--- src/rtl/mem_arbiter_pkg.sv ---
`default_nettype none
// ============================================================================
//  Module   : mem_arbiter_pkg
//  Brief    : Shared types and defaults for the IFU/LSU memory-port arbiter.
//  Revision : 1.0  initial release
// ============================================================================
package mem_arbiter_pkg;

    // Arbiter transaction phases
    typedef enum logic [1:0] {
        ST_IDLE = 2'd0,
        ST_REQ  = 2'd1,
        ST_WAIT = 2'd2,
        ST_RESP = 2'd3
    } state_e;

    // Which requester owns the in-flight transaction
    typedef enum logic {
        OWN_IFU = 1'b0,
        OWN_LSU = 1'b1
    } owner_e;

    localparam int DEFAULT_ADDR_W  = 32;
    localparam int DEFAULT_DATA_W  = 32;
    localparam int DEFAULT_MASK_W  = 8;
    localparam int DEFAULT_TIMEOUT = 255;

endpackage : mem_arbiter_pkg
`default_nettype wire

--- src/rtl/mem_arbiter_if.sv ---
`default_nettype none
// ============================================================================
//  Module   : mem_arbiter_if
//  Brief    : Bundles the IFU, LSU and memory-side handshake signals.
//             slave  : the arbiter's view of the bundle.
//             master : the surrounding core / memory wrapper view.
//  Revision : 1.0  initial release
// ============================================================================
interface mem_arbiter_if #(
    parameter int ADDR_W = 32,
    parameter int DATA_W = 32,
    parameter int MASK_W = 8
);
    // IFU side
    logic              ifu_req_valid;
    logic              ifu_req_ready;
    logic [ADDR_W-1:0] ifu_addr;
    logic              ifu_resp_valid;
    logic [DATA_W-1:0] ifu_rdata;
    logic              ifu_resp_err;
    // LSU side
    logic              lsu_req_valid;
    logic              lsu_req_ready;
    logic [ADDR_W-1:0] lsu_addr;
    logic              lsu_wen;
    logic [DATA_W-1:0] lsu_wdata;
    logic [MASK_W-1:0] lsu_wmask;
    logic              lsu_resp_valid;
    logic [DATA_W-1:0] lsu_rdata;
    logic              lsu_resp_err;
    // Memory side
    logic              mem_req_valid;
    logic              mem_req_ready;
    logic [ADDR_W-1:0] mem_addr;
    logic              mem_wen;
    logic [DATA_W-1:0] mem_wdata;
    logic [MASK_W-1:0] mem_wmask;
    logic              mem_resp_valid;
    logic [DATA_W-1:0] mem_rdata;

    modport slave (
        input  ifu_req_valid, ifu_addr,
        input  lsu_req_valid, lsu_addr, lsu_wen, lsu_wdata, lsu_wmask,
        input  mem_req_ready, mem_resp_valid, mem_rdata,
        output ifu_req_ready, ifu_resp_valid, ifu_rdata, ifu_resp_err,
        output lsu_req_ready, lsu_resp_valid, lsu_rdata, lsu_resp_err,
        output mem_req_valid, mem_addr, mem_wen, mem_wdata, mem_wmask
    );

    modport master (
        output ifu_req_valid, ifu_addr,
        output lsu_req_valid, lsu_addr, lsu_wen, lsu_wdata, lsu_wmask,
        output mem_req_ready, mem_resp_valid, mem_rdata,
        input  ifu_req_ready, ifu_resp_valid, ifu_rdata, ifu_resp_err,
        input  lsu_req_ready, lsu_resp_valid, lsu_rdata, lsu_resp_err,
        input  mem_req_valid, mem_addr, mem_wen, mem_wdata, mem_wmask
    );

endinterface : mem_arbiter_if
`default_nettype wire

--- src/rtl/mem_arbiter_rr_arbiter2.sv ---
`default_nettype none
// ============================================================================
//  Module   : rr_arbiter2
//  Brief    : Two-way round-robin grant. A lone requester always wins; on a
//             conflict the requester that was not granted last time wins.
//  Revision : 1.0  initial release
// ============================================================================
module rr_arbiter2
    import mem_arbiter_pkg::*;
(
    input  logic   i_ifu_valid,
    input  logic   i_lsu_valid,
    input  owner_e i_last_grant,
    output logic   o_gnt_valid,
    output owner_e o_gnt_owner
);

    // Pick the winner from the two valids and the previous grant
    always_comb begin
        o_gnt_valid = i_ifu_valid | i_lsu_valid;
        o_gnt_owner = OWN_IFU;
        if (i_ifu_valid && i_lsu_valid) begin
            o_gnt_owner = (i_last_grant == OWN_IFU) ? OWN_LSU : OWN_IFU;
        end else if (i_lsu_valid) begin
            o_gnt_owner = OWN_LSU;
        end
    end

endmodule : rr_arbiter2
`default_nettype wire

--- src/rtl/mem_arbiter.sv ---
`default_nettype none
// ============================================================================
//  Module   : mem_arbiter
//  Brief    : Shares one memory port between instruction fetch and load/store.
//             One transaction in flight at a time: IDLE grants, REQ holds the
//             request until memory accepts, WAIT waits for the response under
//             a timeout, RESP returns a one-cycle strobe to the owner.
//  Revision : 1.0  initial release
// ============================================================================
module mem_arbiter
    import mem_arbiter_pkg::*;
#(
    parameter int ADDR_W  = DEFAULT_ADDR_W,
    parameter int DATA_W  = DEFAULT_DATA_W,
    parameter int MASK_W  = DEFAULT_MASK_W,
    parameter int TIMEOUT = DEFAULT_TIMEOUT   // must be >= 1
)
(
    input  logic          clk,
    input  logic          rst_n,
    mem_arbiter_if.slave  bus
);

    // Counter wide enough to hold TIMEOUT-1 even for TIMEOUT == 1
    localparam int                CNT_W   = $clog2(TIMEOUT + 1);
    localparam logic [CNT_W-1:0]  TO_LAST = CNT_W'(TIMEOUT - 1);

    // ------------------------------------------------------------------
    // State
    // ------------------------------------------------------------------
    state_e              state_q,        state_d;
    owner_e              owner_q,        owner_d;
    owner_e              last_grant_q,   last_grant_d;
    logic [CNT_W-1:0]    cnt_q,          cnt_d;

    logic                mem_req_valid_q, mem_req_valid_d;
    logic [ADDR_W-1:0]   mem_addr_q,     mem_addr_d;
    logic                mem_wen_q,      mem_wen_d;
    logic [DATA_W-1:0]   mem_wdata_q,    mem_wdata_d;
    logic [MASK_W-1:0]   mem_wmask_q,    mem_wmask_d;

    logic                ifu_resp_valid_q, ifu_resp_valid_d;
    logic [DATA_W-1:0]   ifu_rdata_q,      ifu_rdata_d;
    logic                ifu_resp_err_q,   ifu_resp_err_d;
    logic                lsu_resp_valid_q, lsu_resp_valid_d;
    logic [DATA_W-1:0]   lsu_rdata_q,      lsu_rdata_d;
    logic                lsu_resp_err_q,   lsu_resp_err_d;

    // ------------------------------------------------------------------
    // Combinational helpers
    // ------------------------------------------------------------------
    logic                w_gnt_valid;
    owner_e              w_gnt_owner;
    logic                w_ifu_req_ready;
    logic                w_lsu_req_ready;
    logic                w_done;
    logic                w_err;
    logic [DATA_W-1:0]   w_data;

    rr_arbiter2 u_rr_arbiter2 (
        .i_ifu_valid  (bus.ifu_req_valid),
        .i_lsu_valid  (bus.lsu_req_valid),
        .i_last_grant (last_grant_q),
        .o_gnt_valid  (w_gnt_valid),
        .o_gnt_owner  (w_gnt_owner)
    );

    // Next-state and next-output logic for the whole transaction flow
    always_comb begin
        state_d          = state_q;
        owner_d          = owner_q;
        last_grant_d     = last_grant_q;
        cnt_d            = cnt_q;
        mem_req_valid_d  = mem_req_valid_q;
        mem_addr_d       = mem_addr_q;
        mem_wen_d        = mem_wen_q;
        mem_wdata_d      = mem_wdata_q;
        mem_wmask_d      = mem_wmask_q;
        ifu_resp_valid_d = ifu_resp_valid_q;
        ifu_rdata_d      = ifu_rdata_q;
        ifu_resp_err_d   = ifu_resp_err_q;
        lsu_resp_valid_d = lsu_resp_valid_q;
        lsu_rdata_d      = lsu_rdata_q;
        lsu_resp_err_d   = lsu_resp_err_q;
        w_ifu_req_ready  = 1'b0;
        w_lsu_req_ready  = 1'b0;
        w_done           = 1'b0;
        w_err            = 1'b0;
        w_data           = '0;

        case (state_q)
            ST_IDLE: begin
                // Ready goes only to the winner, so a grant is a handshake
                if (w_gnt_valid) begin
                    owner_d         = w_gnt_owner;
                    last_grant_d    = w_gnt_owner;
                    mem_req_valid_d = 1'b1;
                    state_d         = ST_REQ;
                    if (w_gnt_owner == OWN_LSU) begin
                        w_lsu_req_ready = 1'b1;
                        mem_addr_d      = bus.lsu_addr;
                        mem_wen_d       = bus.lsu_wen;
                        mem_wdata_d     = bus.lsu_wdata;
                        mem_wmask_d     = bus.lsu_wen ? bus.lsu_wmask : '0;
                    end else begin
                        // Fetches are always plain reads
                        w_ifu_req_ready = 1'b1;
                        mem_addr_d      = bus.ifu_addr;
                        mem_wen_d       = 1'b0;
                        mem_wdata_d     = '0;
                        mem_wmask_d     = '0;
                    end
                end
            end

            ST_REQ: begin
                // Request fields stay frozen until memory takes them
                if (bus.mem_req_ready) begin
                    mem_req_valid_d = 1'b0;
                    cnt_d           = '0;
                    state_d         = ST_WAIT;
                end
            end

            ST_WAIT: begin
                cnt_d = cnt_q + 1'b1;
                // A real response beats a timeout landing on the same cycle
                if (bus.mem_resp_valid) begin
                    w_done = 1'b1;
                    w_err  = 1'b0;
                    w_data = mem_wen_q ? '0 : bus.mem_rdata;
                end else if (cnt_q == TO_LAST) begin
                    w_done = 1'b1;
                    w_err  = 1'b1;
                    w_data = '0;
                end
                if (w_done) begin
                    state_d = ST_RESP;
                    if (owner_q == OWN_IFU) begin
                        ifu_resp_valid_d = 1'b1;
                        ifu_rdata_d      = w_data;
                        ifu_resp_err_d   = w_err;
                    end else begin
                        lsu_resp_valid_d = 1'b1;
                        lsu_rdata_d      = w_data;
                        lsu_resp_err_d   = w_err;
                    end
                end
            end

            ST_RESP: begin
                // Single-cycle strobe; no new grant until back in IDLE
                ifu_resp_valid_d = 1'b0;
                ifu_rdata_d      = '0;
                ifu_resp_err_d   = 1'b0;
                lsu_resp_valid_d = 1'b0;
                lsu_rdata_d      = '0;
                lsu_resp_err_d   = 1'b0;
                cnt_d            = '0;
                state_d          = ST_IDLE;
            end

            default: begin
                state_d = ST_IDLE;
            end
        endcase
    end

    // Register all state and outputs; reset aborts any transaction silently
    always_ff @(posedge clk or negedge rst_n) begin
        if (!rst_n) begin
            state_q          <= ST_IDLE;
            owner_q          <= OWN_IFU;
            last_grant_q     <= OWN_IFU;
            cnt_q            <= '0;
            mem_req_valid_q  <= 1'b0;
            mem_addr_q       <= '0;
            mem_wen_q        <= 1'b0;
            mem_wdata_q      <= '0;
            mem_wmask_q      <= '0;
            ifu_resp_valid_q <= 1'b0;
            ifu_rdata_q      <= '0;
            ifu_resp_err_q   <= 1'b0;
            lsu_resp_valid_q <= 1'b0;
            lsu_rdata_q      <= '0;
            lsu_resp_err_q   <= 1'b0;
        end else begin
            state_q          <= state_d;
            owner_q          <= owner_d;
            last_grant_q     <= last_grant_d;
            cnt_q            <= cnt_d;
            mem_req_valid_q  <= mem_req_valid_d;
            mem_addr_q       <= mem_addr_d;
            mem_wen_q        <= mem_wen_d;
            mem_wdata_q      <= mem_wdata_d;
            mem_wmask_q      <= mem_wmask_d;
            ifu_resp_valid_q <= ifu_resp_valid_d;
            ifu_rdata_q      <= ifu_rdata_d;
            ifu_resp_err_q   <= ifu_resp_err_d;
            lsu_resp_valid_q <= lsu_resp_valid_d;
            lsu_rdata_q      <= lsu_rdata_d;
            lsu_resp_err_q   <= lsu_resp_err_d;
        end
    end

    // ------------------------------------------------------------------
    // Output mapping
    // ------------------------------------------------------------------
    assign bus.ifu_req_ready  = w_ifu_req_ready;
    assign bus.lsu_req_ready  = w_lsu_req_ready;
    assign bus.ifu_resp_valid = ifu_resp_valid_q;
    assign bus.ifu_rdata      = ifu_rdata_q;
    assign bus.ifu_resp_err   = ifu_resp_err_q;
    assign bus.lsu_resp_valid = lsu_resp_valid_q;
    assign bus.lsu_rdata      = lsu_rdata_q;
    assign bus.lsu_resp_err   = lsu_resp_err_q;
    assign bus.mem_req_valid  = mem_req_valid_q;
    assign bus.mem_addr       = mem_addr_q;
    assign bus.mem_wen        = mem_wen_q;
    assign bus.mem_wdata      = mem_wdata_q;
    assign bus.mem_wmask      = mem_wmask_q;

endmodule : mem_arbiter
`default_nettype wire

--- src/flat_wrapper.sv ---
// flat-port wrapper written by rule: the top's interface ports become plain ports
module mem_arbiter_flat import mem_arbiter_pkg::*;
#(
    parameter int ADDR_W  = DEFAULT_ADDR_W,
    parameter int DATA_W  = DEFAULT_DATA_W,
    parameter int MASK_W  = DEFAULT_MASK_W,
    parameter int TIMEOUT = DEFAULT_TIMEOUT                  
)
  (clk, rst_n, bus_ifu_req_valid, bus_ifu_addr, bus_lsu_req_valid, bus_lsu_addr, bus_lsu_wen, bus_lsu_wdata, bus_lsu_wmask, bus_mem_req_ready, bus_mem_resp_valid, bus_mem_rdata, bus_ifu_req_ready, bus_ifu_resp_valid, bus_ifu_rdata, bus_ifu_resp_err, bus_lsu_req_ready, bus_lsu_resp_valid, bus_lsu_rdata, bus_lsu_resp_err, bus_mem_req_valid, bus_mem_addr, bus_mem_wen, bus_mem_wdata, bus_mem_wmask);
  mem_arbiter_if #(.ADDR_W(ADDR_W), .DATA_W(DATA_W), .MASK_W(MASK_W)) bus_i ();
  input  logic clk;
  input  logic rst_n;
  input wire logic [$bits(bus_i.ifu_req_valid)-1:0] bus_ifu_req_valid;
  input wire logic [$bits(bus_i.ifu_addr)-1:0] bus_ifu_addr;
  input wire logic [$bits(bus_i.lsu_req_valid)-1:0] bus_lsu_req_valid;
  input wire logic [$bits(bus_i.lsu_addr)-1:0] bus_lsu_addr;
  input wire logic [$bits(bus_i.lsu_wen)-1:0] bus_lsu_wen;
  input wire logic [$bits(bus_i.lsu_wdata)-1:0] bus_lsu_wdata;
  input wire logic [$bits(bus_i.lsu_wmask)-1:0] bus_lsu_wmask;
  input wire logic [$bits(bus_i.mem_req_ready)-1:0] bus_mem_req_ready;
  input wire logic [$bits(bus_i.mem_resp_valid)-1:0] bus_mem_resp_valid;
  input wire logic [$bits(bus_i.mem_rdata)-1:0] bus_mem_rdata;
  output wire logic [$bits(bus_i.ifu_req_ready)-1:0] bus_ifu_req_ready;
  output wire logic [$bits(bus_i.ifu_resp_valid)-1:0] bus_ifu_resp_valid;
  output wire logic [$bits(bus_i.ifu_rdata)-1:0] bus_ifu_rdata;
  output wire logic [$bits(bus_i.ifu_resp_err)-1:0] bus_ifu_resp_err;
  output wire logic [$bits(bus_i.lsu_req_ready)-1:0] bus_lsu_req_ready;
  output wire logic [$bits(bus_i.lsu_resp_valid)-1:0] bus_lsu_resp_valid;
  output wire logic [$bits(bus_i.lsu_rdata)-1:0] bus_lsu_rdata;
  output wire logic [$bits(bus_i.lsu_resp_err)-1:0] bus_lsu_resp_err;
  output wire logic [$bits(bus_i.mem_req_valid)-1:0] bus_mem_req_valid;
  output wire logic [$bits(bus_i.mem_addr)-1:0] bus_mem_addr;
  output wire logic [$bits(bus_i.mem_wen)-1:0] bus_mem_wen;
  output wire logic [$bits(bus_i.mem_wdata)-1:0] bus_mem_wdata;
  output wire logic [$bits(bus_i.mem_wmask)-1:0] bus_mem_wmask;
  assign bus_i.ifu_req_valid = bus_ifu_req_valid;
  assign bus_i.ifu_addr = bus_ifu_addr;
  assign bus_i.lsu_req_valid = bus_lsu_req_valid;
  assign bus_i.lsu_addr = bus_lsu_addr;
  assign bus_i.lsu_wen = bus_lsu_wen;
  assign bus_i.lsu_wdata = bus_lsu_wdata;
  assign bus_i.lsu_wmask = bus_lsu_wmask;
  assign bus_i.mem_req_ready = bus_mem_req_ready;
  assign bus_i.mem_resp_valid = bus_mem_resp_valid;
  assign bus_i.mem_rdata = bus_mem_rdata;
  assign bus_ifu_req_ready = bus_i.ifu_req_ready;
  assign bus_ifu_resp_valid = bus_i.ifu_resp_valid;
  assign bus_ifu_rdata = bus_i.ifu_rdata;
  assign bus_ifu_resp_err = bus_i.ifu_resp_err;
  assign bus_lsu_req_ready = bus_i.lsu_req_ready;
  assign bus_lsu_resp_valid = bus_i.lsu_resp_valid;
  assign bus_lsu_rdata = bus_i.lsu_rdata;
  assign bus_lsu_resp_err = bus_i.lsu_resp_err;
  assign bus_mem_req_valid = bus_i.mem_req_valid;
  assign bus_mem_addr = bus_i.mem_addr;
  assign bus_mem_wen = bus_i.mem_wen;
  assign bus_mem_wdata = bus_i.mem_wdata;
  assign bus_mem_wmask = bus_i.mem_wmask;
  mem_arbiter #(.ADDR_W(ADDR_W), .DATA_W(DATA_W), .MASK_W(MASK_W), .TIMEOUT(TIMEOUT)) u_core (.clk(clk), .rst_n(rst_n), .bus(bus_i));
endmodule
--- config.mk ---
export PLATFORM = ihp-sg13g2
export DESIGN_NAME = mem_arbiter_flat
export DESIGN_NICKNAME = d
export VERILOG_FILES = /design/src/rtl/mem_arbiter_pkg.sv /design/src/rtl/mem_arbiter_if.sv /design/src/rtl/mem_arbiter_rr_arbiter2.sv /design/src/rtl/mem_arbiter.sv /design/src/flat_wrapper.sv
export SDC_FILE = /design/constraint.sdc
export NUM_CORES = 1
export LEC_CHECK = 0
export ABC_AREA = 1
export BUFFER_PORTS_ARGS = -buffer_cell sg13g2_buf_2
export CAP_MARGIN = 10
export CORE_MARGIN = 20
export CORE_UTILIZATION = 54
export DETAILED_ROUTE_END_ITERATION = 16
export PLACE_DENSITY_LB_ADDON = 0.3
export SLEW_MARGIN = 15
export SYNTH_ARGS = -nofsm -noshare
export SYNTH_HDL_FRONTEND = slang
export SYNTH_SLANG_ARGS = --single-unit
--- constraint.sdc ---
create_clock -name clk -period 2.5 [get_ports clk]
set_clock_uncertainty 0.1 [all_clocks]
set_input_delay 0.75 -clock clk [delete_from_list [all_inputs] [get_ports clk]]
set_output_delay 0.75 -clock clk [all_outputs]
set_load 0.01 [all_outputs]
==> flow_metrics.py, run 1 <==
metrics = {
    "yosys": {
        "syn_area_per_cell_um2": 16.5,
        "synth.distinct_cells": 23,
        "netlist_area_um2": 12800,
        "syn_nets": 916,
        "synth_cells": 773,
        "ys_ff_latch": 153,
        "ys_seq_area_share_pct": 58.6,
        "ys_warn_count": 1,
    },
    "setup_path": {
        "crit_path_end_kind": "primary output",
        "crit_arrival_ns": 1.30,
        "cp_max_fo": 6,
        "worstSetupPathType": "primary input to primary output",
        "start_kind": "primary input",
        "critPathRequiredTime_ns": 1.65,
    },
    "placement": {
        "dpl.hpwl_mm": 25.8,
        "placed_area_um2": 15500,
        "gp_congestion": 0.666,
        "port_buffers": 286,
    },
    "die": {
        "core_area_um2": 22600,
        "die_h_um": 194,
        "die_x_um": 194,
        "pin_count": 287,
        "dieArea_um2": 37600,
        "rows": 39,
        "taps": 0,
        "start_util_pct": 56.5,
    },
    "clocking": {
        "cts_root_buffer": "buf_8",
        "clkLatencyLatePin_ns": 0.37,
        "cts.path.max_buffers": 3,
        "path_clk_slew_ns": 0.02,
        "cts.sinks": 153,
        "numCtsBuffers": 49,
        "cts_tree": "built",
        "cts_resized": 0,
        "ctsHoldBuffers": 0,
        "postCtsSetupBuffers": 0,
        "htree_levels": 5,
    },
    "timing": {
        "hold_viol": 0,
        "setup_viol": 0,
        "min_period_ns": 2.15,
        "rsz0062_at_grt": "no",
        "tightest_slew_ns": 0.351,
        "drv_fanout": 1,
        "finalSetupTns_ns": 0,
        "drv_slew": 0,
        "fmax_mhz": 464,
        "maxSlewHeadroom_pct": 86.0,
        "min_period_over_period_pct": 86.2,
    },
    "min_path": {
        "hold_class": "flip-flop to flip-flop",
    },
    "global_routing": {
        "first_global_vias": 6895,
        "gr-total-overflow": 0,
        "antenna_found_initial": 0,
        "grt_pass1_wl_mm": 47.7,
        "grt_max_degree": 17,
        "grt_use_total_pct": 11.4,
    },
    "final_layout": {
        "final_area_um2": 17000,
        "post_route_cells_drive_above_1_share_pct": 32.4,
        "nets": 1297,
        "diodes": 0,
        "syn_to_final_growth_pct": 33.0,
    },
    "power_and_ir_drop": {
        "p_leak_uw": 0.488,
        "p_per_area_nw_per_um2": 620,
        "vdd_drop_max_uv": 19000,
    },
    "routing": {
        "avgRoutedWirePerCell_um": 27.7,
        "wl_mm": 32.1,
        "wl_metal4_mm": 1.08,
        "drc_errors": 0,
        "vias": 6672,
        "metal2Wirelength_mm": 15.1,
        "metal3_length_mm": 15.9,
        "vias_per_cell": 5.76,
        "dr.pass1.iters": 5,
        "antenna_left": 0,
        "initialDrtViolationCount": 463,
    },
    "outcome": {
        "violations": "max-fanout violations",
        "status": "finished, violations left",
    },
    "run": {
        "maxCapViolCount": 0,
    },
}
power by group:
group / switching, uW / internal (uW)
Combinational: 1650 / 1090
Clock: 829 / 1900
Sequential: 372 / 4700
Total: 2850 / 7690
path summary, 6_finish.rpt:
kind,depth (start not counted),slack [ns],start,endpoint
setup / recovery,6,0.35,bus_ifu_req_valid,bus_ifu_req_ready
hold / removal,2,0.18,u_core.bus.ifu_rdata[19],u_core.bus.ifu_rdata[19]
setup reg to reg,9,0.84,u_core.state_q[0],u_core.bus.mem_wdata[20]
hold reg to reg,2,0.18,u_core.bus.ifu_rdata[19],u_core.bus.ifu_rdata[19]
max in group asynchronous,4,1.10,rst_n,u_core.bus.mem_addr[0]
min in group asynchronous,2,0.71,rst_n,u_core.bus.ifu_rdata[14]
critical path, stage by stage:
cell	delay (ns)
buf_2	0.07
o21ai_1	0.19
inv_4	0.09
nand2_2	0.07
inv_1	0.04
buf_2	0.08
cell type report:
cell class	count	area, um^2
clock buffers	49	1500
clock inverters	7	38.1
fillers	973	5640
inverters	121	680
multi-input cells	443	3940
flip-flops and latches	153	7500
repair buffers	386	3350
cells in the mapped netlist:
cell type | count | area, um^2
xnor2_1 | 2 | 29.0
inv_8 | 1 | 18.1
o21ai_1 | 84 | 762
a21o_1 | 1 | 12.7
buf_4 | 7 | 102
inv_1 | 117 | 637
buf_1 | 27 | 196
nor2b_1 | 1 | 9.07
nor2_2 | 3 | 32.7
buf_8 | 12 | 283
nand3_1 | 6 | 54.4
nand2_1 | 173 | 1260
nand2b_1 | 3 | 27.2
a22oi_1 | 32 | 347
dfrbpq_1 | 153 | 7500
nor3_1 | 32 | 290
nor2_1 | 8 | 58.1
a21oi_1 | 6 | 54.4
inv_2 | 2 | 14.5
buf_2 | 10 | 90.7
inv_4 | 1 | 10.9
nand2_2 | 26 | 283
nand4_1 | 66 | 719
cells in the final DEF (no fill, tap or decap):
| cell type | n |
|---|---|
| inv_1 | 124 |
| nand3_1 | 6 |
| nor2_1 | 8 |
| buf_1 | 93 |
| a21o_1 | 1 |
| nor2_2 | 3 |
| nand2_2 | 26 |
| dfrbpq_1 | 153 |
| buf_16 | 16 |
| a21oi_1 | 6 |
| nand2_1 | 173 |
| buf_2 | 292 |
| o21ai_1 | 84 |
| nor3_1 | 32 |
| nand4_1 | 66 |
| xnor2_1 | 2 |
| a22oi_1 | 32 |
| inv_2 | 2 |
| nand2b_1 | 3 |
| inv_4 | 1 |
| buf_8 | 34 |
| nor2b_1 | 1 |
| inv_8 | 1 |
state kept, by name, indices dropped and copies added, names as in the netlist:
register and cells:
u_core.bus.ifu_rdata 32, u_core.bus.lsu_rdata 32, u_core.bus.mem_addr 32, u_core.bus.mem_wdata 32, u_core.bus.mem_wmask 8, u_core.cnt_q 8, u_core.state_q 2, u_core.bus.ifu_resp_err 1
u_core.bus.ifu_resp_valid 1, u_core.bus.lsu_resp_err 1, u_core.bus.lsu_resp_valid 1, u_core.bus.mem_req_valid 1, u_core.bus.mem_wen 1, u_core.last_grant_q 1
through the flow:
stage	hold slack [ns]	util (%)	setup slack (ns)	std cells	total power, uW
6_report	0.185	75.1	0.345	1159	10500
5_1_grt	0.197	75.1	0.282	1159	11000
4_1_cts	0.186	75.1	0.349	1159	10600
3_5_place_dp	0.178	68.3	0.311	1103	7820
3_3_place_gp	0.176	68.3	0.361	1103	7750
2_1_floorplan	0.167	-	0.434	773	6650
kinds of logic after synthesis:
family | after synthesis | share of synthesized area [%]
simple gates | 318 | 21.4
buf+inv | 177 | 10.6
flops | 153 | 58.6
compound gates | 123 | 9.20
xor+xnor | 2 | 0.227
routing by layer:
metal | vias up | track usage (%) | part of all wire (%)
Metal3 | 187 | 19.5 | 50
Metal2 | 3075 | 26.3 | 47
Metal4 | 0 | 0.287 | 3.4
Metal5 | - | 0 | 0
Metal1 | 3410 | - | -
(Power assumes the default switching activity.)
==> run 2: changes to the inputs <==
BUFFER_PORTS_ARGS = -buffer_cell sg13g2_buf_4   (was -buffer_cell sg13g2_buf_2)
clock period = 2.7 ns   (was 2.5 ns; I/O delays follow)
==> run 2 against run 1 <==
The run still ends with max-fanout violations unresolved. Sequential cell count unchanged. Worst setup slack improved by 0.036 ns. Sequential power down 6.7%. Final area increased by 9.2%. Non-clock buffer count up 3. Power decreased by 3.0%. Register-to-register slack improved by 0.20 ns. Final cell count is 0.26% higher. Largest power group unchanged.
==> flow_metrics.py, run 2 (synthesis results as in run 1) <==
metrics = {
    "outcome": {
        "status": "finished, violations left",
        "violations": "max-fanout violations",
    },
    "timing": {
        "fmax_mhz": 431,
        "hold_viol": 0,
        "tightest_slew_ns": 0.348,
        "drv_fanout": 1,
        "min_period_ns": 2.32,
        "drv_slew": 0,
        "min_period_over_period_pct": 85.9,
        "finalSetupTns_ns": 0,
        "maxSlewHeadroom_pct": 86.1,
        "fin_ws_ns": 0.381,
        "setup_viol": 0,
        "rsz0062_at_grt": "no",
    },
    "final_layout": {
        "layout_common_cells": "286 x buf_4, 173 x nand2_1, 153 x dfrbpq_1",
        "finalNonFillerCells": 1162,
        "post_route_cells_drive_above_1_share_pct": 32.0,
        "syn_to_final_growth_pct": 45.2,
        "diodes": 0,
        "nets": 1300,
        "fin_util_pct": 82.0,
        "layout_commonest_cell": "buf_4",
    },
    "power_and_ir_drop": {
        "vdd_drop_max_uv": 8330,
        "clockPowerShare_pct": 24.7,
        "p_seq_share_pct": 46.3,
        "p_per_area_nw_per_um2": 551,
        "switchingPower_uw": 2720,
        "p_leak_uw": 0.436,
        "p_int_uw": 7500,
        "pwr-share-comb_pct": 29.0,
        "switching_share_pct": 26.6,
    },
    "clocking": {
        "path_clk_slew_ns": 0.02,
        "htree_levels": 5,
        "cts_resized": 0,
        "postCtsSetupBuffers": 0,
        "numCtsBuffers": 49,
        "cts.path.max_buffers": 3,
        "ctsHoldBuffers": 0,
        "cts_tree": "built",
        "clkLatencyLatePin_ns": 0.36,
        "cts.sinks": 153,
        "cts_root_buffer": "buf_8",
    },
    "setup_path": {
        "cp-startpoint": "bus_ifu_req_valid",
        "reg2reg_from": "u_core.state_q[1]",
        "rr_endpoint": "u_core.bus.ifu_rdata[7]",
        "critPathRequiredTime_ns": 1.79,
        "start_kind": "primary input",
        "crit_arrival_ns": 1.41,
        "cp_max_fo": 7,
        "worstSetupPathType": "primary input to primary output",
        "ff2ff_setup_slack_ns": 1.04,
        "worstPathCellList": "buf_4, inv_1, o21ai_1, nand2_2, inv_1, buf_4",
        "cp-endpoint": "bus_ifu_req_ready",
        "reg2reg_depth": 9,
        "crit_path_end_kind": "primary output",
        "cp_slowest_cell": "o21ai_1",
        "cpPeakStageDelay_ns": 0.16,
    },
    "die": {
        "dieArea_um2": 37600,
        "die_x_um": 194,
        "start_util_pct": 56.5,
        "die_h_um": 194,
        "core_area_um2": 22600,
        "pin_count": 287,
        "taps": 0,
        "rows": 39,
    },
    "routing": {
        "antenna_left": 0,
        "vias_per_cell": 5.79,
        "dr.pass1.iters": 4,
        "vias": 6726,
        "drc_errors": 0,
        "avgRoutedWirePerCell_um": 29.2,
        "wl_mm": 34.0,
        "initialDrtViolationCount": 443,
    },
    "global_routing": {
        "grt_max_degree": 17,
        "first_global_vias": 6976,
        "antenna_found_initial": 0,
        "grt_pass1_wl_mm": 50.5,
        "gr-total-overflow": 0,
        "grt_use_total_pct": 12.0,
    },
    "run": {
        "maxCapViolCount": 0,
    },
    "placement": {
        "port_buffers": 286,
        "post-place-cells": 1106,
        "dp_slack_ns": 0.391,
        "dpl.hpwl_mm": 27.4,
        "gp_congestion": 0.653,
    },
    "min_path": {
        "hold_class": "flip-flop to flip-flop",
    },
}
[run 2: per-stage QoR]
step	hold WS, ns	instance area (um^2)	total power [uW]
after floorplan	0.167	12800	6160
after global placement	0.178	17000	7590
after detailed placement	0.181	17000	7690
after CTS	0.190	18600	10300
after global routing	0.201	18600	10700
final	0.188	18600	10200
[run 2: worst min path at each step]
stage | startpoint | end | slack [ns] | depth (start not counted)
floorplan | u_core.cnt_q[5] | u_core.cnt_q[5] | 0.17 | 2
global placement | u_core.cnt_q[5] | u_core.cnt_q[5] | 0.18 | 2
detailed placement | u_core.bus.ifu_rdata[17] | u_core.bus.ifu_rdata[17] | 0.18 | 2
CTS | u_core.bus.lsu_rdata[5] | u_core.bus.lsu_rdata[5] | 0.19 | 2
global route | u_core.bus.lsu_rdata[0] | u_core.bus.lsu_rdata[0] | 0.20 | 2
finish | u_core.bus.ifu_rdata[13] | u_core.bus.ifu_rdata[13] | 0.19 | 2
[run 2: worst max-delay path, delay by kind of cell]
family | cells | cell delay (ns)
AOI/OAI and AO/OA | 1 | 0.16
buffers and inverters | 4 | 0.28
and+or+nand+nor | 1 | 0.16
[run 2: cell type report]
class | count | area, um^2
clock buffer | 49 | 1500
inverter | 121 | 680
multi-input combinational | 443 | 3940
timing repair buffer | 389 | 4910
clock inverter | 7 | 38.1
fill | 833 | 4080
sequential | 153 | 7500
[run 2: power by group through the flow]
stage | clock, uW | sequential, uW | combinational (uW)
after global placement | 0 | 4740 | 2850
after CTS | 2540 | 4730 | 2980
after global routing | 2640 | 4800 | 3230
after floorplan | 0 | 4800 | 1360
after detailed placement | 0 | 4740 | 2950
final | 2530 | 4730 | 2960
[run 2: per-layer routing]
layer	up-vias	track usage [%]	routed length (um)
Metal2	3093	28.8	16600
Metal1	3431	-	-
Metal3	200	19.8	16300
Metal5	-	0	10
Metal4	2	0.227	1090
==> run 3: changes to the inputs <==
--- a/config.mk
+++ b/config.mk
@@ -11,3 +11,3 @@
 export CORE_MARGIN = 20
-export CORE_UTILIZATION = 54
+export CORE_UTILIZATION = 51
 export DETAILED_ROUTE_END_ITERATION = 16
==> constraint.sdc (replaced) <==
create_clock -name clk -period 2.5 [get_ports clk]
set_clock_uncertainty 0.1 [all_clocks]
set_input_delay 0.125 -clock clk [delete_from_list [all_inputs] [get_ports clk]]
set_output_delay 0.125 -clock clk [all_outputs]
set_load 0.01 [all_outputs]
==> run 3 against run 2 <==
The run still ends with max-fanout violations unresolved. Count of clock-buffer cells in the layout is the same. Critical path depth grew 4. Final area grew 12%. Register-to-register slack lost 0.60 ns. Final cell count grew 12%. Sequential cell count is the same. Sequential share of layout area shrank 4.4 points. Wire length grew 32%. Global-route usage grew 3.1 points. Clock power grew 9.9%. Critical endpoint is now u_core.bus.mem_addr[21]. Largest cell class unchanged. Highest routed layer unchanged.
==> flow_metrics.py, run 3 (synthesis results as in run 1) <==
metrics = {
    "clocking": {
        "clkLatencyLatePin_ns": 0.37,
        "htree_levels": 5,
        "cts_resized": 0,
        "cts.path.max_buffers": 3,
        "cts.sinks": 153,
        "cts_tree": "built",
        "cts_root_buffer": "buf_8",
        "path_clk_slew_ns": 0.03,
        "numCtsBuffers": 49,
    },
    "global_routing": {
        "grt_pass1_wl_mm": 64.8,
        "first_global_vias": 7975,
        "grt_use_total_pct": 15.1,
        "gr-total-overflow": 0,
        "grt_max_degree": 17,
        "antenna_found_initial": 0,
    },
    "setup_path": {
        "crit_top_cell": "buf_1",
        "cp_slowest_cell": "dlygate4sd3_1",
        "start_kind": "primary input",
        "crit_family": "buffers and inverters",
        "cp_max_fo": 8,
        "worstPathCellList": "dlygate4sd3_1, buf_4, o21ai_1, inv_4, nand2_2, buf_1, buf_1, buf_1, o21ai_1, dlygate4sd3_1",
        "cpPeakStageDelay_ns": 0.41,
        "worstSetupPathType": "primary input to flip-flop",
        "crit_path_end_kind": "flip-flop",
        "crit_arrival_ns": 2.20,
        "critPathRequiredTime_ns": 2.64,
        "path_buf_inv": 7,
    },
    "power_and_ir_drop": {
        "p_per_area_nw_per_um2": 570,
        "vdd_drop_max_uv": 20200,
        "p_leak_uw": 0.488,
    },
    "timing": {
        "rsz0062_at_grt": "no",
        "drv_fanout": 1,
        "fmax_mhz": 486,
        "setup_viol": 0,
        "min_period_over_period_pct": 82.3,
        "min_period_ns": 2.06,
        "finalSetupTns_ns": 0,
        "maxSlewHeadroom_pct": 83.7,
        "hold_viol": 0,
        "tightest_slew_ns": 0.409,
        "drv_slew": 0,
    },
    "die": {
        "dieArea_um2": 39300,
        "pin_count": 287,
        "taps": 0,
        "rows": 41,
        "die_h_um": 198,
        "die_x_um": 198,
        "core_area_um2": 24500,
        "start_util_pct": 52.2,
    },
    "routing": {
        "wl_mm": 45.0,
        "avgRoutedWirePerCell_um": 34.7,
        "dr.pass1.iters": 5,
        "metal3_length_mm": 18.7,
        "metal2Wirelength_mm": 21.9,
        "antenna_left": 0,
        "vias_per_cell": 6.30,
        "vias": 8171,
        "drc_errors": 0,
        "wl_metal4_mm": 4.18,
        "initialDrtViolationCount": 790,
    },
    "final_layout": {
        "final_area_um2": 20800,
        "layout_common_cells": "286 x buf_4, 173 x nand2_1, 153 x dfrbpq_1",
        "syn_to_final_growth_pct": 62.7,
        "post_route_cells_drive_above_1_share_pct": 28.4,
        "layout_commonest_cell": "buf_4",
        "diodes": 0,
        "nets": 1435,
    },
    "placement": {
        "port_buffers": 286,
        "dpl.hpwl_mm": 27.3,
        "gp_congestion": 0.664,
        "placed_area_um2": 17000,
    },
    "outcome": {
        "status": "finished, violations left",
        "violations": "max-fanout violations",
    },
    "run": {
        "maxCapViolCount": 0,
    },
    "min_path": {
        "hold_class": "primary input to flip-flop",
    },
}
[run 3: cell count changes in the layout (fill, tap and decap cells not counted)]
| cell | previous run | this run |
|---|---|---|
| buf_1 | 99 | 98 |
| buf_2 | 4 | 0 |
| dlygate4sd3_1 | 0 | 140 |
[run 3: final timing paths]
path / from / to / slack (ns) / cells after the start
min: bus_ifu_req_valid / u_core.state_q[0] / 0.03 / 5
max: bus_lsu_req_valid / u_core.bus.mem_addr[21] / 0.44 / 10
min reg2reg: u_core.bus.ifu_rdata[11] / u_core.bus.ifu_rdata[11] / 0.19 / 2
max reg2reg: u_core.state_q[0] / u_core.bus.mem_addr[21] / 0.44 / 9
min in group asynchronous: rst_n / u_core.bus.mem_wdata[30] / 0.24 / 2
max in group asynchronous: rst_n / u_core.bus.mem_wdata[10] / 1.26 / 5
[run 3: final cells by class]
type / instances / area, um^2
Inverter: 121 / 680
Multi-Input combinational cell: 443 / 3940
Sequential cell: 153 / 7500
Clock buffer: 49 / 1500
Timing Repair Buffer: 524 / 7150
Fill cell: 700 / 3670
Clock inverter: 7 / 38.1
[run 3: where the power goes]
group | switching (uW) | internal (uW) | total (uW)
Combinational | 1970 | 1930 | 3900
Clock | 879 | 1900 | 2780
Sequential | 478 | 4700 | 5180
[run 3: metrics by stage]
stage	hold slack [ns]	cells	power (uW)	setup WS [ns]	utilization, %
CTS	0.00160	1297	11500	0.528	85.0
detailed placement	0.181	1101	8290	0.839	69.4
floorplan	0.122	773	6650	1.45	-
global placement	0.179	1101	8210	0.897	69.4
finish	0.0265	1297	11900	0.441	85.0
global route	0.0309	1297	12300	0.316	85.0
[run 3: routing by layer]
metal   vias up  share of wire, %  global-route usage [%]
Metal5        -              0.55                   0.196
Metal4       12               9.3                    1.80
Metal3      551                42                    21.6
Metal2     3908                49                    39.1
Metal1     3700                 -                       -
[run 3: timing repair]
action	CTS	global route
endpoints found under the hold margin	144	0
setup buffers	0	0
hold buffers	140	0
[run 3: worst min-delay path: cells and delay by family]
family / cells / cell delay, ns
AND/OR/NAND/NOR: 2 / 0.11
buffers and inverters: 1 / 0.07
AO/OA/AOI/OAI: 1 / 0.06
XOR/XNOR: 1 / 0.08
